--- config.mk ---
export PLATFORM = ihp-sg13g2
export DESIGN_NAME = axi_lite_mmio_responder
export DESIGN_NICKNAME = d
export VERILOG_FILES = /design/src/rtl/axi_lite_pkg.sv /design/src/rtl/axi_lite_channel_fsm.sv /design/src/rtl/axi_lite_mmio_responder.sv
export SDC_FILE = /design/constraint.sdc
export NUM_CORES = 1
export LEC_CHECK = 0
export BUFFER_PORTS_ARGS = -buffer_cell sg13g2_buf_2
export CORE_AREA = 20 20 149 152
export DETAILED_ROUTE_END_ITERATION = 6
export DIE_AREA = 0 0 169 172
export GPL_ROUTABILITY_DRIVEN = 0
export PLACE_DENSITY = 0.76
export REMOVE_ABC_BUFFERS = 1
export SYNTH_ARGS = -nofsm -noshare
export SYNTH_HDL_FRONTEND = slang
export SYNTH_SLANG_ARGS = --single-unit
export TNS_END_PERCENT = 20
--- constraint.sdc ---
create_clock -name clk_i -period 0.86 [get_ports clk_i]
set_input_delay 0.172 -clock clk_i [delete_from_list [all_inputs] [get_ports clk_i]]
set_output_delay 0.172 -clock clk_i [all_outputs]
set_load 0.05 [all_outputs]
--- src/rtl/axi_lite_pkg.sv ---
// Shared types and address decode for the AXI4-Lite MMIO responder.
package axi_lite_pkg;

  localparam int ADDR_WIDTH = 32;
  localparam int DATA_WIDTH = 32;

  typedef enum logic [1:0] {
    OKAY   = 2'b00,
    SLVERR = 2'b10,
    DECERR = 2'b11
  } axi_resp_t;

  typedef enum logic [1:0] {
    CH_IDLE   = 2'b00,
    CH_DEVICE = 2'b01,
    CH_RESP   = 2'b10
  } ch_state_t;

  // Both channels run the same handshake FSM; these aliases name each use.
  typedef ch_state_t w_state_t;
  typedef ch_state_t r_state_t;

  // word_diff = {0,addr[31:2]} - {0,base[31:2]}; bit 30 is the borrow (addr below window).
  function automatic axi_resp_t decode_addr(input logic [30:0] word_diff,
                                            input logic [1:0]  addr_lsb,
                                            input logic [31:0] space);
    if (word_diff[30] || ({2'b00, word_diff[29:0]} >= space)) return DECERR;
    if (addr_lsb != 2'b00) return SLVERR;
    return OKAY;
  endfunction

endpackage

--- src/rtl/axi_lite_channel_fsm.sv ---
// Request/response handshake shared by the write and read channels.
// Optional device watchdog is enabled by defining AXI_RESPONDER_TIMEOUT_EN.
//   state     | meaning
//   CH_IDLE   | waiting for the address (and data) to be captured
//   CH_DEVICE | device request asserted, waiting for done
//   CH_RESP   | response valid, waiting for the master's ready
module axi_lite_channel_fsm
  import axi_lite_pkg::*;
#(
  parameter int TIMEOUT_CYCLES = 256
) (
  input  logic       clk_i,
  input  logic       rst_n_i,
  input  logic       start_i,
  input  logic [1:0] dec_resp_i,
  input  logic       done_i,
  input  logic       error_i,
  input  logic       ack_i,
  output logic       idle_o,
  output logic       req_o,
  output logic       valid_o,
`ifdef AXI_RESPONDER_TIMEOUT_EN
  output logic       timeout_o,
`endif
  output logic [1:0] resp_o
);

  ch_state_t state_q, state_d;
  axi_resp_t resp_q, resp_d;
  logic      expire;

`ifdef AXI_RESPONDER_TIMEOUT_EN
  localparam int CNT_W = $clog2(TIMEOUT_CYCLES + 1);
  localparam logic [CNT_W-1:0] CNT_LOAD = CNT_W'(TIMEOUT_CYCLES - 1);

  logic [CNT_W-1:0] cnt_q;
  logic             timeout_q;

  // Reloaded outside DEVICE; zero marks the last cycle a done is still accepted.
  assign expire = (state_q == CH_DEVICE) && (cnt_q == '0);

  always_ff @(posedge clk_i or negedge rst_n_i) begin
    if (!rst_n_i) begin
      cnt_q     <= CNT_LOAD;
      timeout_q <= 1'b0;
    end else begin
      cnt_q     <= (state_q == CH_DEVICE) ? cnt_q - 1'b1 : CNT_LOAD;
      timeout_q <= expire && !done_i;
    end
  end

  assign timeout_o = timeout_q;
`else
  // No watchdog in this build: a silent device stalls the channel.
  assign expire = (TIMEOUT_CYCLES < 0);
`endif

  always_ff @(posedge clk_i or negedge rst_n_i) begin
    if (!rst_n_i) begin
      state_q <= CH_IDLE;
      resp_q  <= OKAY;
    end else begin
      state_q <= state_d;
      resp_q  <= resp_d;
    end
  end

  always_comb begin
    state_d = state_q;
    resp_d  = resp_q;
    case (state_q)
      CH_IDLE: begin
        if (start_i) begin
          resp_d  = axi_resp_t'(dec_resp_i);
          state_d = (dec_resp_i == OKAY) ? CH_DEVICE : CH_RESP;
        end
      end
      CH_DEVICE: begin
        if (done_i) begin
          resp_d  = error_i ? SLVERR : OKAY;
          state_d = CH_RESP;
        end else if (expire) begin
          resp_d  = SLVERR;
          state_d = CH_RESP;
        end
      end
      CH_RESP: begin
        if (ack_i) state_d = CH_IDLE;
      end
      default: state_d = CH_IDLE;
    endcase
  end

  always_comb begin
    idle_o  = (state_q == CH_IDLE);
    req_o   = (state_q == CH_DEVICE);
    valid_o = (state_q == CH_RESP);
    resp_o  = resp_q;
  end

endmodule

--- src/rtl/axi_lite_mmio_responder.sv ---
// AXI4-Lite slave endpoint that turns register accesses into a level request/done device interface.
// Define AXI_RESPONDER_TIMEOUT_EN to add the device watchdog and the timeout_o port.
module axi_lite_mmio_responder
  import axi_lite_pkg::*;
#(
  parameter logic [31:0] BASE_ADDRESS   = 32'h0,
  parameter int          DEVICE_SPACE   = 4,
  parameter int          TIMEOUT_CYCLES = 256,
  localparam int         IDX_W          = (DEVICE_SPACE > 1) ? $clog2(DEVICE_SPACE) : 1
) (
  input  logic             clk_i,
  input  logic             rst_n_i,
  input  logic [31:0]      awaddr_i,
  input  logic             awvalid_i,
  output logic             awready_o,
  input  logic [31:0]      wdata_i,
  input  logic [3:0]       wstrb_i,
  input  logic             wvalid_i,
  output logic             wready_o,
  output logic [1:0]       bresp_o,
  output logic             bvalid_o,
  input  logic             bready_i,
  input  logic [31:0]      araddr_i,
  input  logic             arvalid_i,
  output logic             arready_o,
  output logic [31:0]      rdata_o,
  output logic [1:0]       rresp_o,
  output logic             rvalid_o,
  input  logic             rready_i,
  output logic             write_o,
  output logic [IDX_W-1:0] write_index_o,
  output logic [31:0]      write_data_o,
  output logic [3:0]       write_strobe_o,
  input  logic             write_done_i,
  input  logic             write_error_i,
  output logic             read_o,
  output logic [IDX_W-1:0] read_index_o,
  input  logic [31:0]      read_data_i,
  input  logic             read_done_i,
`ifdef AXI_RESPONDER_TIMEOUT_EN
  output logic             timeout_o,
`endif
  input  logic             read_error_i
);

  logic             ready_en_q;
  logic             aw_held_q, w_held_q;
  logic [IDX_W-1:0] widx_q, ridx_q;
  logic [31:0]      wdata_q, rdata_q;
  logic [3:0]       wstrb_q;
  axi_resp_t        w_dec_q;

  logic        w_idle, w_req, w_valid, r_idle, r_req, r_valid;
  logic [1:0]  w_resp, r_resp;
  logic        aw_hs, w_hs, ar_hs, w_start;
  logic [30:0] aw_word, ar_word;

  assign aw_word = {1'b0, awaddr_i[31:2]} - {1'b0, BASE_ADDRESS[31:2]};
  assign ar_word = {1'b0, araddr_i[31:2]} - {1'b0, BASE_ADDRESS[31:2]};

  // Readies stay low until the first clock after reset release.
  assign awready_o = ready_en_q && w_idle && !aw_held_q;
  assign wready_o  = ready_en_q && w_idle && !w_held_q;
  assign arready_o = ready_en_q && r_idle;

  assign aw_hs   = awvalid_i && awready_o;
  assign w_hs    = wvalid_i && wready_o;
  assign ar_hs   = arvalid_i && arready_o;
  assign w_start = w_idle && aw_held_q && w_held_q;

  always_ff @(posedge clk_i or negedge rst_n_i) begin
    if (!rst_n_i) begin
      ready_en_q <= 1'b0;
      aw_held_q  <= 1'b0;
      w_held_q   <= 1'b0;
      widx_q     <= '0;
      w_dec_q    <= OKAY;
      wdata_q    <= '0;
      wstrb_q    <= '0;
      ridx_q     <= '0;
      rdata_q    <= '0;
    end else begin
      ready_en_q <= 1'b1;
      if (w_start) begin
        aw_held_q <= 1'b0;
        w_held_q  <= 1'b0;
      end
      if (aw_hs) begin
        aw_held_q <= 1'b1;
        widx_q    <= aw_word[IDX_W-1:0];
        w_dec_q   <= decode_addr(aw_word, awaddr_i[1:0], 32'(DEVICE_SPACE));
      end
      if (w_hs) begin
        w_held_q <= 1'b1;
        wdata_q  <= wdata_i;
        wstrb_q  <= wstrb_i;
      end
      // Cleared on accept so decode errors and timeouts return zero data.
      if (ar_hs) begin
        ridx_q  <= ar_word[IDX_W-1:0];
        rdata_q <= '0;
      end else if (r_req && read_done_i) begin
        rdata_q <= read_data_i;
      end
    end
  end

`ifdef AXI_RESPONDER_TIMEOUT_EN
  logic w_timeout, r_timeout;
  assign timeout_o = w_timeout | r_timeout;
`endif

  axi_lite_channel_fsm #(
    .TIMEOUT_CYCLES(TIMEOUT_CYCLES)
  ) u_write_fsm (
    .clk_i     (clk_i),
    .rst_n_i   (rst_n_i),
    .start_i   (w_start),
    .dec_resp_i(w_dec_q),
    .done_i    (write_done_i),
    .error_i   (write_error_i),
    .ack_i     (bready_i),
    .idle_o    (w_idle),
    .req_o     (w_req),
    .valid_o   (w_valid),
`ifdef AXI_RESPONDER_TIMEOUT_EN
    .timeout_o (w_timeout),
`endif
    .resp_o    (w_resp)
  );

  axi_lite_channel_fsm #(
    .TIMEOUT_CYCLES(TIMEOUT_CYCLES)
  ) u_read_fsm (
    .clk_i     (clk_i),
    .rst_n_i   (rst_n_i),
    .start_i   (ar_hs),
    .dec_resp_i(decode_addr(ar_word, araddr_i[1:0], 32'(DEVICE_SPACE))),
    .done_i    (read_done_i),
    .error_i   (read_error_i),
    .ack_i     (rready_i),
    .idle_o    (r_idle),
    .req_o     (r_req),
    .valid_o   (r_valid),
`ifdef AXI_RESPONDER_TIMEOUT_EN
    .timeout_o (r_timeout),
`endif
    .resp_o    (r_resp)
  );

  assign write_o        = w_req;
  assign write_index_o  = widx_q;
  assign write_data_o   = wdata_q;
  assign write_strobe_o = wstrb_q;
  assign bvalid_o       = w_valid;
  assign bresp_o        = w_resp;

  assign read_o       = r_req;
  assign read_index_o = ridx_q;
  assign rvalid_o     = r_valid;
  assign rresp_o      = r_resp;
  assign rdata_o      = rdata_q;

endmodule

Word-level counts from Yosys, hierarchy flattened
Index checks and enable logic that the tools add are counted.
Storage, ports and cells
  logic and storage cells: 91
  flip-flop bits (word level): 85
  output and inout port bits: 83
Operators by class
  multiplexer cells: 39
  magnitude comparators: 2
  reduce and logical (&&, ||, !) cells: 27
  equal/unequal tests: 10
Operators by type and width (count)
  32-bit two-way mux: 2
  30-bit by 3-bit greater-or-equal comparator with 1-bit output (second input constant): 2
  2-bit two-way mux: 22
  2-bit nonzero test: 7
  2-bit case mux with 3 select lines: 2
  3-bit AND reduction: 4
  1-bit two-way mux: 11
  1-bit logical AND: 10
  2-bit by 1-bit != test with 1-bit output (second input constant): 5
  2-bit zero test: 4
  2-bit case mux with 2 select lines: 2
  2-bit by 1-bit == test with 1-bit output (second input constant): 2
  2-bit == test (second input constant): 2
  1-bit zero test: 2
  2-bit != test (second input constant): 1

Logic depth before layout (Yosys ltp)
Gate-level depths: netlist of run 1.
  depth in word-level cells: 9
  mapped depth: 6
  mapped depth without buffers: 4

Cells and area by module
From an unflattened synthesis of run 1, not the netlist that was laid out.
Unflattened totals
  cell total of the unflattened synthesis: 313
  area total of the unflattened synthesis: 6682.4 µm²
By module, submodules not included
  axi_lite_mmio_responder: cells each 269, seq. area each 3772.1 µm², area an instance 5902.2 µm², times used 1
  axi_lite_channel_fsm: cells each 22, seq. area each 196.0 µm², area an instance 390.1 µm², times used 2

Worst setup path before layout of run 1
No wires, ideal clock.
  kind: register to register
  start point: register u_read_fsm.state_q[0]
  end point: register rdata_q[10] (netlist: rdata_o[10])
  setup slack: -335 ps
  arrival: 1069 ps
  data required time: 734 ps
  clock period less this slack: 1195 ps
  cell stages (with the launch flop): 7
  cell sequence: dfrbpq_1 > nor2b_1 > and2_1 > buf_8 > buf_8 > nand2_1 > a21oi_1
On the way
  elaborated cells on any way between the ends: 7
  classes of those cells: 1 x eq/ne; 1 x mux; 5 x reduce/logical
RTL lines
  start: declaration: line axi_lite_channel_fsm.sv:28  | ch_state_t state_q, state_d;
  start signal: assignment: line axi_lite_channel_fsm.sv:63  | state_q <= state_d;
  2-bit by 1-bit == test with 1-bit output: line axi_lite_channel_fsm.sv:96  | req_o = (state_q == CH_DEVICE);
  net read_o: line axi_lite_mmio_responder.sv:36  | output logic read_o,
  1-bit logical AND: line axi_lite_mmio_responder.sv:102  | end else if (r_req && read_done_i) begin
  2-bit nonzero test (no line)
  end signal: assignment: line axi_lite_mmio_responder.sv:103  | rdata_q <= read_data_i;
  end: declaration: line axi_lite_mmio_responder.sv:49  | logic [31:0] wdata_q, rdata_q;
The timed path passes the listed nets, and every way through them passes these cells.
A chain may end at the register's enable or synchronous reset.

Worst setup path in the final report of run 1
  start point: register u_write_fsm.state_q[1]
  end point: output port awready_o
On the way
  cells in the longest elaborated chain, start to end: 3
RTL lines
  start: declaration: line axi_lite_channel_fsm.sv:28
  start signal: assignment: line axi_lite_channel_fsm.sv:63
  2-bit zero test: line axi_lite_channel_fsm.sv:95  | idle_o = (state_q == CH_IDLE);
  1-bit logical AND (2 in series): line axi_lite_mmio_responder.sv:62  | assign awready_o = ready_en_q && w_idle && !aw_held_q;
  end: declaration: line axi_lite_mmio_responder.sv:15  | output logic awready_o,
Every way passes these cells.

==> flow_metrics.tcl, run 1 <==
set metrics [dict create \
    status "complete, but fails checks" \
    failed_checks "max-fanout violations, negative setup slack" \
    setup_viol 87 \
    synth_common_cells "dfrbpq_1, nand2_1, mux2_1" \
    setup_slack_ps -258 \
    drtPass1Iterations 4 \
    max-vdd-ir-drop_mv 14.5 \
    grt_pass1_wl_um 27100 \
    syn_area_sq_um 6630 \
    metal2_usage_pct 22.2 \
    postPlaceCellArea_sq_um 9180 \
    maxSlewViolCount 0 \
    die_h_um 172 \
    portBuffers 225 \
    hold_viol_final 0 \
    dp_hpwl_um 15000 \
    first_global_vias 3563 \
    ant_nets 0 \
    top_usage_layer "Metal2" \
    cp.arrival_ps 950 \
    p_leak_nw 440 \
    synth_top_area_share_pct 62.8 \
    design_area_sq_um 12000 \
    worstPathMaxFanout 3 \
    wl_um 20900 \
    die-area_sq_um 29100 \
    cap_violations 0 \
    final_layout_size_suffix_gt1_share_pct 59.1 \
    start_kind "flip-flop" \
    cts_root_buffer "buf_4" \
    synthMostInstantiatedCell "dfrbpq_1" \
    clk_latency_ps 330 \
    cp-end-kind "primary output" \
    gr-total-overflow 0 \
    worstMarginPinSlew_ps 231 \
    grt_antenna_before_repair 0 \
    fmax_mhz 895 \
    synth_flop_cell "dfrbpq_1" \
    cts_buffer_depth 2 \
    relSlewSlack_pct 90.8 \
    fanout_violations 1 \
    yosysTopAreaCell "dfrbpq_1" \
    grt_max_degree 17 \
    vias_per_cell 5.39 \
    period_share_pct 130 \
    finClkSkew_ps 6.23 \
    use_metal3_pct 13.1 \
    h-tree-depth 4 \
    grt_usage_pct 8.53 \
    yosys_warnings 1 \
    drt_iter0_drc 162 \
    synth.distinct_cells 26 \
    cp.required_ps 690 \
    grt_setup_unrepaired "true" \
    min-delay-path-class "in -> reg" \
    die-width_um 169 \
    hold_ws_ps 16.6 \
    synth-seq-cells 85 \
    rows 34 \
    area_delta_synth_final_pct 80.9 \
    clk_pin_slew_ps 40 \
    vias 3507 \
    post_drt_wl_per_cell_um 32.0 \
    cts_made_buffers 17 \
    start_util_pct 40.1 \
    cts_sinks 85 \
    tapCellCount 0 \
    crit_type "reg -> out" \
    cts_tree "done" \
    coreArea_sq_um 16500 \
    syn_avg_cell_area_sq_um 21.4 \
    r2r_slack_ps -170 \
    min_period_ps 1120 \
    synth-seq-area-share_pct 62.8 \
    num-nets-final 785 \
    postSynthCellCount 310 \
    pin_count 226 \
    ys_top_cells_by_area "dfrbpq_1, mux2_1, nand2_1, a21oi_1, buf_8" \
    grtUsagemetal4_pct 0 \
    cellPowerDensity_nw_per_um2 1300 \
    diodes 0 \
    route.detailed.drc 0 \
]
placed cells by master (no fill, tap or decap), types with 4 or more instances in the layout:
| cell type | n |
|---|---|
| buf_16 | 10 |
| mux2_1 | 41 |
| buf_4 | 12 |
| a21oi_2 | 17 |
| dfrbpq_2 | 42 |
| buf_1 | 31 |
| nor4_2 | 6 |
| nand2_1 | 53 |
| nor2_2 | 4 |
| dlygate4sd3_1 | 26 |
| inv_1 | 15 |
| buf_8 | 108 |
| nor2b_2 | 4 |
| nand2_2 | 19 |
| dfrbpq_1 | 43 |
| a21oi_1 | 17 |
| buf_2 | 160 |
| o21ai_1 | 10 |
| nand4_1 | 4 |
| nor4_1 | 10 |
logic make-up after synthesis:
logic type,Yosys count,share of synthesized area (%)
AO/OA/AOI/OAI,48,6.73
multiplexers,41,11.2
AND/OR/NAND/NOR,114,15.0
buffers and inverters,21,4.16
other,1,0.109
flip-flops,85,62.8
registers in the layout (all words and copies together), names as in the netlist:
name,flops
rdata_o,32
write_data_o,32
write_strobe_o,4
read_index_o,2
u_read_fsm.resp_o,2
u_read_fsm.state_q,2
u_write_fsm.resp_o,2
u_write_fsm.state_q,2
w_dec_q,2
write_index_o,2
aw_held_q,1
ready_en_q,1
w_held_q,1
final timing paths:
| check | from | to | cells past startpoint |
|---|---|---|---|
| max | u_write_fsm.state_q[1]$_DFFE_PN0P_ | awready_o | 5 |
| min | read_data_i[21] | rdata_o[21]$_DFFE_PN0P_ | 3 |
| max reg2reg | u_write_fsm.state_q[1]$_DFFE_PN0P_ | write_data_o[28]$_DFFE_PN0P_ | 6 |
| min reg2reg | rdata_o[9]$_DFFE_PN0P_ | rdata_o[9]$_DFFE_PN0P_ | 2 |
| max in group asynchronous | rst_n_i | write_data_o[14]$_DFFE_PN0P_ | 3 |
| min in group asynchronous | rst_n_i | rdata_o[30]$_DFFE_PN0P_ | 1 |
routing by layer:
| metal | wire length (um) | vias up | share of wire [%] |
|---|---|---|---|
| Metal2 | 12300 | 1641 | 59 |
| Metal5 | 10 | - | 0.048 |
| Metal4 | 284 | 2 | 1.4 |
| Metal3 | 8270 | 54 | 40 |
| Metal1 | - | 1810 | - |
power by group:
| part | total, W | internal [W] | switching (W) |
|---|---|---|---|
| Combinational | 0.00567 | 0.00302 | 0.00265 |
| Sequential | 0.00745 | 0.00687 | 0.000576 |
| Clock | 0.00251 | 0.00144 | 0.00107 |
| Total | 0.0156 | 0.0113 | 0.00430 |
cell type report:
| cell class | instances | area [sq um] |
|---|---|---|
| Timing Repair Buffer | 330 | 4880 |
| Clock inverter | 11 | 59.9 |
| Tie cell | 1 | 7.26 |
| Clock buffer | 17 | 392 |
| Multi-Input combinational cell | 203 | 2390 |
| Fill cell | 652 | 4540 |
| Sequential cell | 85 | 4240 |
| Inverter | 4 | 21.8 |
critical path, cell delays in order (launching register included):
cell	delay, ps
dfrbpq_2	200
nor2_2	70
buf_2	90
nand2_2	70
nor2_2	80
buf_8	100
metrics by stage:
step / setup WS [ps] / util (%) / setup TNS [ps] / std cells / total power [W]
4_1_cts: -235 / 62.4 / -5770 / 624 / 0.0139
3_3_place_gp: -136 / 55.5 / -1550 / 580 / 0.0110
2_1_floorplan: -1420 / - / -73060 / 293 / 0.00962
3_5_place_dp: -179 / 55.5 / -2560 / 580 / 0.0111
6_report: -258 / 72.6 / -10500 / 651 / 0.0156
5_1_grt: -332 / 72.6 / -15750 / 651 / 0.0161
timing repair:
action | CTS | global route
pin swaps | 9 | 7
hold buffers | 5 | 21
setup buffers | 12 | 6
endpoints found under the hold margin | 5 | 21
gates cloned | 0 | 0
setup endpoints to repair | 93 | 166
gates resized for setup | 84 | 198
(Power assumes the default switching activity.)
==> run 2, diff against run 1 <==
--- a/config.mk
+++ b/config.mk
@@ -6,9 +6,9 @@
 export NUM_CORES = 1
 export LEC_CHECK = 0
 export BUFFER_PORTS_ARGS = -buffer_cell sg13g2_buf_2
-export CORE_AREA = 20 20 149 152
+export CORE_AREA = 18 18 147 150
 export DETAILED_ROUTE_END_ITERATION = 6
-export DIE_AREA = 0 0 169 172
+export DIE_AREA = 0 0 165 168
 export GPL_ROUTABILITY_DRIVEN = 0
 export PLACE_DENSITY = 0.76
 export REMOVE_ABC_BUFFERS = 1
==> constraint.sdc (replaced) <==
create_clock -name clk_i -period 0.9 [get_ports clk_i]
set_input_delay 0.18 -clock clk_i [delete_from_list [all_inputs] [get_ports clk_i]]
set_output_delay 0.18 -clock clk_i [all_outputs]
set_load 0.05 [all_outputs]
==> flow_metrics.tcl, run 2 (synthesized netlist as in run 1, its figures left out) <==
set metrics [dict create \
    cts_made_buffers 17 \
    start_kind "flip-flop" \
    p_total_w 0.0136 \
    period_share_pct 122 \
    finClkSkew_ps 1.98 \
    crit_top_cell "nor2_2" \
    clk_pin_slew_ps 40 \
    placed_cells 575 \
    cts_buffer_depth 2 \
    cts_sinks 85 \
    grt_antenna_before_repair 0 \
    final_util_pct 62.7 \
    p_leak_nw 480 \
    diodes 0 \
    maxSlewViolCount 0 \
    setup_tns_ps -7650 \
    fanout_violations 1 \
    coreArea_sq_um 16500 \
    clk_latency_ps 330 \
    fmax_mhz 907 \
    crit_chain "nor2_2 > buf_2 > nand2_2 > nor2_2 > buf_8" \
    h-tree-depth 4 \
    area_delta_synth_final_pct 56.3 \
    wl_um 18400 \
    grt_usage_pct 8.50 \
    start_util_pct 40.1 \
    dp_hpwl_um 14500 \
    slowest_delay_ps 200 \
    min-delay-path-class "in -> reg" \
    die_h_um 168 \
    first_global_vias 3571 \
    pin_count 226 \
    die-width_um 165 \
    vias 3364 \
    max-vdd-ir-drop_mv 17.5 \
    min_period_ps 1100 \
    cts_tree "done" \
    status "complete, but fails checks" \
    relSlewSlack_pct 92.6 \
    portBuffers 225 \
    cellPowerDensity_nw_per_um2 1310 \
    gr-total-overflow 0 \
    mostFrequentLayoutCell "buf_2" \
    setup_viol 84 \
    drtPass1Iterations 4 \
    worstPathMaxFanout 4 \
    multi_input_area_sq_um 2240 \
    fill_cells 817 \
    cap_violations 0 \
    failed_checks "max-fanout violations, negative setup slack" \
    num-nets-final 759 \
    final_layout_size_suffix_gt1_share_pct 49.4 \
    drt_iter0_drc 163 \
    die-area_sq_um 27700 \
    cp.required_ps 720 \
    grt_max_degree 17 \
    ant_nets 0 \
    mostFrequentLayoutCells "buf_2, dfrbpq_1, nand2_1" \
    crit_slowest_cell "dfrbpq_2" \
    worstMarginPinSlew_ps 186 \
    cts_root_buffer "buf_4" \
    seq_area_sq_um 4170 \
    cp.arrival_ps 920 \
    grt_pass1_wl_um 26400 \
    cp-end-kind "primary output" \
    final_cell_count_no_fill 625 \
    route.detailed.drc 0 \
    post_drt_wl_per_cell_um 29.5 \
    crit_type "reg -> out" \
    setup_slack_ps -202 \
    hold_viol_final 0 \
    grt_setup_unrepaired "true" \
    vias_per_cell 5.38 \
    tapCellCount 0 \
    rows 34 \
]
-- run 2: cell type report --
type	count	area share (%)
Sequential cell	85	40.2
Timing Repair Buffer	304	33.5
Multi-Input combinational cell	203	21.6
Clock buffer	17	3.78
Clock inverter	11	0.578
Inverter	4	0.210
Tie cell	1	0.0700
-- run 2: per-stage QoR --
| step | setup slack (ps) | instance area (sq um) | hold WS [ps] |
|---|---|---|---|
| finish | -202 | 10400 | 18.4 |
| CTS | -208 | 9720 | 5.82 |
| global placement | -110 | 8990 | 281 |
| floorplan | -1380 | 6380 | 270 |
| global route | -281 | 10400 | 0.908 |
| detailed placement | -138 | 9000 | 289 |
-- run 2: layer usage --
metal / vias up / part of all wire [%] / wire length (um) / global-route usage [%]
Metal5: - / 0 / 0 / 0
Metal4: 0 / 0.97 / 178 / 0.0963
Metal3: 32 / 43 / 7910 / 13.3
Metal2: 1570 / 56 / 10300 / 21.3
Metal1: 1762 / - / - / -
-- run 2: timing repair --
item / in CTS / in global routing
hold buffers: 0 / 7
setup endpoints to repair: 76 / 125
gates resized for setup: 45 / 67
setup buffers: 8 / 8
endpoints found under the hold margin: 0 / 7
pin swaps: 6 / 7
-- run 2: final timing paths --
check / start / end / slack [ps] / cells after the start
max in group asynchronous: rst_n_i / write_data_o[3]$_DFFE_PN0P_ / 460 / 3
min in group asynchronous: rst_n_i / write_data_o[10]$_DFFE_PN0P_ / 110 / 1
worst max-delay path: u_write_fsm.state_q[0]$_DFFE_PN0P_ / awready_o / -200 / 5
worst min register to register: rdata_o[14]$_DFFE_PN0P_ / rdata_o[14]$_DFFE_PN0P_ / 300 / 2
worst min-delay path: read_data_i[31] / rdata_o[31]$_DFFE_PN0P_ / 20 / 3
worst max register to register: u_write_fsm.state_q[0]$_DFFE_PN0P_ / write_strobe_o[1]$_DFFE_PN0P_ / -140 / 6
-- run 2: power breakdown --
| part | internal (W) | switching (W) |
|---|---|---|
| clock network | 0.00138 | 0.00101 |
| registers | 0.00643 | 0.000362 |
| logic | 0.00191 | 0.00246 |
-- run 2: worst max-delay path: cells and delay by family, from the launching register on --
| family | cells | cell delay (ps) |
|---|---|---|
| buffers and inverters | 2 | 180 |
| DFF | 1 | 200 |
| and+or+nand+nor | 3 | 200 |
==> run 3, diff against run 2 <==
--- a/config.mk
+++ b/config.mk
@@ -15,4 +15,3 @@
 export SYNTH_ARGS = -nofsm -noshare
 export SYNTH_HDL_FRONTEND = slang
 export SYNTH_SLANG_ARGS = --single-unit
-export TNS_END_PERCENT = 20
==> flow_metrics.tcl, run 3 (synthesized netlist as in run 1, its figures left out) <==
set metrics [dict create \
    grt_max_degree 17 \
    crit_slowest_cell "dfrbpq_2" \
    p_leak_nw 465 \
    tapCellCount 0 \
    fill_cells 753 \
    post_drt_wl_per_cell_um 30.6 \
    cp.arrival_ps 930 \
    gr-total-overflow 0 \
    grt_usage_pct 8.59 \
    fanout_violations 1 \
    hold_start "read_error_i" \
    grt_antenna_before_repair 0 \
    cts_tree "done" \
    worstMarginPinSlew_ps 187 \
    h-tree-depth 4 \
    max-vdd-ir-drop_mv 8.99 \
    hold_ws_ps 19.8 \
    status "complete, but fails checks" \
    hold_depth 3 \
    r2r-start "u_write_fsm.state_q[0]$_DFFE_PN0P_" \
    wl_metal3_um 8010 \
    reg2reg_depth 6 \
    cp-end-kind "primary output" \
    cp.required_ps 720 \
    route.detailed.drc 0 \
    finClkSkew_ps 1.87 \
    first_global_vias 3584 \
    coreArea_sq_um 16500 \
    period_share_pct 123 \
    fmax_mhz 904 \
    cts_root_buffer "buf_4" \
    holdPathEnd "u_read_fsm.resp_o[1]$_DFFE_PN0P_" \
    drtPass1Iterations 4 \
    min_period_ps 1110 \
    path_depth 5 \
    crit_top_cell "nor2_2" \
    cts_made_buffers 17 \
    crit_chain "nor2_2 > buf_2 > nand2_2 > nor2_2 > buf_8" \
    clk_pin_slew_ps 40 \
    cellPowerDensity_nw_per_um2 1240 \
    maxSlewViolCount 0 \
    wl_metal4_um 250 \
    cap_violations 0 \
    num-nets-final 764 \
    grt_pass1_wl_um 26600 \
    mostFrequentLayoutCells "buf_2, dfrbpq_1, buf_8" \
    failed_checks "max-fanout violations, negative setup slack" \
    start_util_pct 40.1 \
    setup_viol 79 \
    die-width_um 165 \
    r2r_end "write_strobe_o[1]$_DFFE_PN0P_" \
    diodes 0 \
    die_h_um 168 \
    crit_type "reg -> out" \
    clk_latency_ps 330 \
    r2r_slack_ps -160 \
    slowest_delay_ps 200 \
    start_kind "flip-flop" \
    setup_tns_ps -7830 \
    design_area_sq_um 10900 \
    cts_sinks 85 \
    die-area_sq_um 27700 \
    rows 34 \
    cp_top_family "flip-flops" \
    ant_nets 0 \
    crit_buf_inv 2 \
    final_layout_size_suffix_gt1_share_pct 58.1 \
    min-delay-path-class "in -> reg" \
    maxUsedRoutingLayer "Metal4" \
    multi_input_area_sq_um 2460 \
    seq_area_sq_um 4170 \
    drt_iter0_drc 177 \
    postPlaceCellArea_sq_um 9000 \
    grt_setup_unrepaired "true" \
    mostFrequentLayoutCell "buf_2" \
    vias_per_cell 5.43 \
    setup_slack_ps -206 \
    area_delta_synth_final_pct 65.0 \
    hold_viol_final 0 \
    p_total_w 0.0136 \
    portBuffers 225 \
    worstPathMaxFanout 4 \
    relSlewSlack_pct 92.5 \
    cts_buffer_depth 2 \
    pin_count 226 \
    dp_hpwl_um 14500 \
    wl_um 19300 \
    wl_metal2_um 11000 \
    vias 3424 \
]
## run 3: worst max path at each step
stage                     slack (ps)                               start                                end
after floorplan                -1380  u_write_fsm.state_q[0]$_DFFE_PN0P_        write_data_o[0]$_DFFE_PN0P_
after global placement          -110                        araddr_i[12]  u_read_fsm.state_q[0]$_DFFE_PN0P_
after detailed placement        -140   u_read_fsm.state_q[0]$_DFFE_PN0P_            rdata_o[23]$_DFFE_PN0P_
after CTS                       -210  u_write_fsm.state_q[1]$_DFFE_PN0P_                          awready_o
after global routing            -280  u_write_fsm.state_q[0]$_DFFE_PN0P_                           wready_o
final                           -210  u_write_fsm.state_q[0]$_DFFE_PN0P_                          awready_o
## run 3: timing repair
action,4_1_cts,5_1_grt
hold buffers,0,8
resized for setup,65,135
setup buffers,10,15
pin swaps,5,37
endpoints found under the setup margin,76,126
endpoints found under the hold margin,0,8
## run 3: metrics by stage
stage | util, % | setup slack (ps) | cells
4_1_cts | 60.2 | -208 | 613
6_report | 66.2 | -206 | 630
3_5_place_dp | 54.5 | -138 | 575
2_1_floorplan | - | -1380 | 293
5_1_grt | 66.2 | -281 | 630
3_3_place_gp | 54.4 | -110 | 573
## run 3: worst min-delay path: cells and delay by family
kind            cells  cell delay [ps]
buf+inv             1               60
compound gates      1               50
simple gates        1               30
## run 3: layer usage
metal,GRT usage (%),vias up
Metal5,0,-
Metal4,0.0963,0
Metal3,13.4,34
Metal2,21.6,1615
Metal1,-,1775
## run 3: area by class of cell
class | instances | area share, %
clock buffer | 17 | 3.58
clock inverter | 11 | 0.547
inverter | 4 | 0.199
multi-input combinational | 203 | 22.5
sequential | 85 | 38.1
tie | 1 | 0.0663
timing repair buffer | 309 | 35.0
## run 3: power breakdown
part	total [W]	internal (W)	switching, W
Clock	0.00240	0.00138	0.00102
Sequential	0.00680	0.00643	0.000368
Combinational	0.00442	0.00195	0.00248
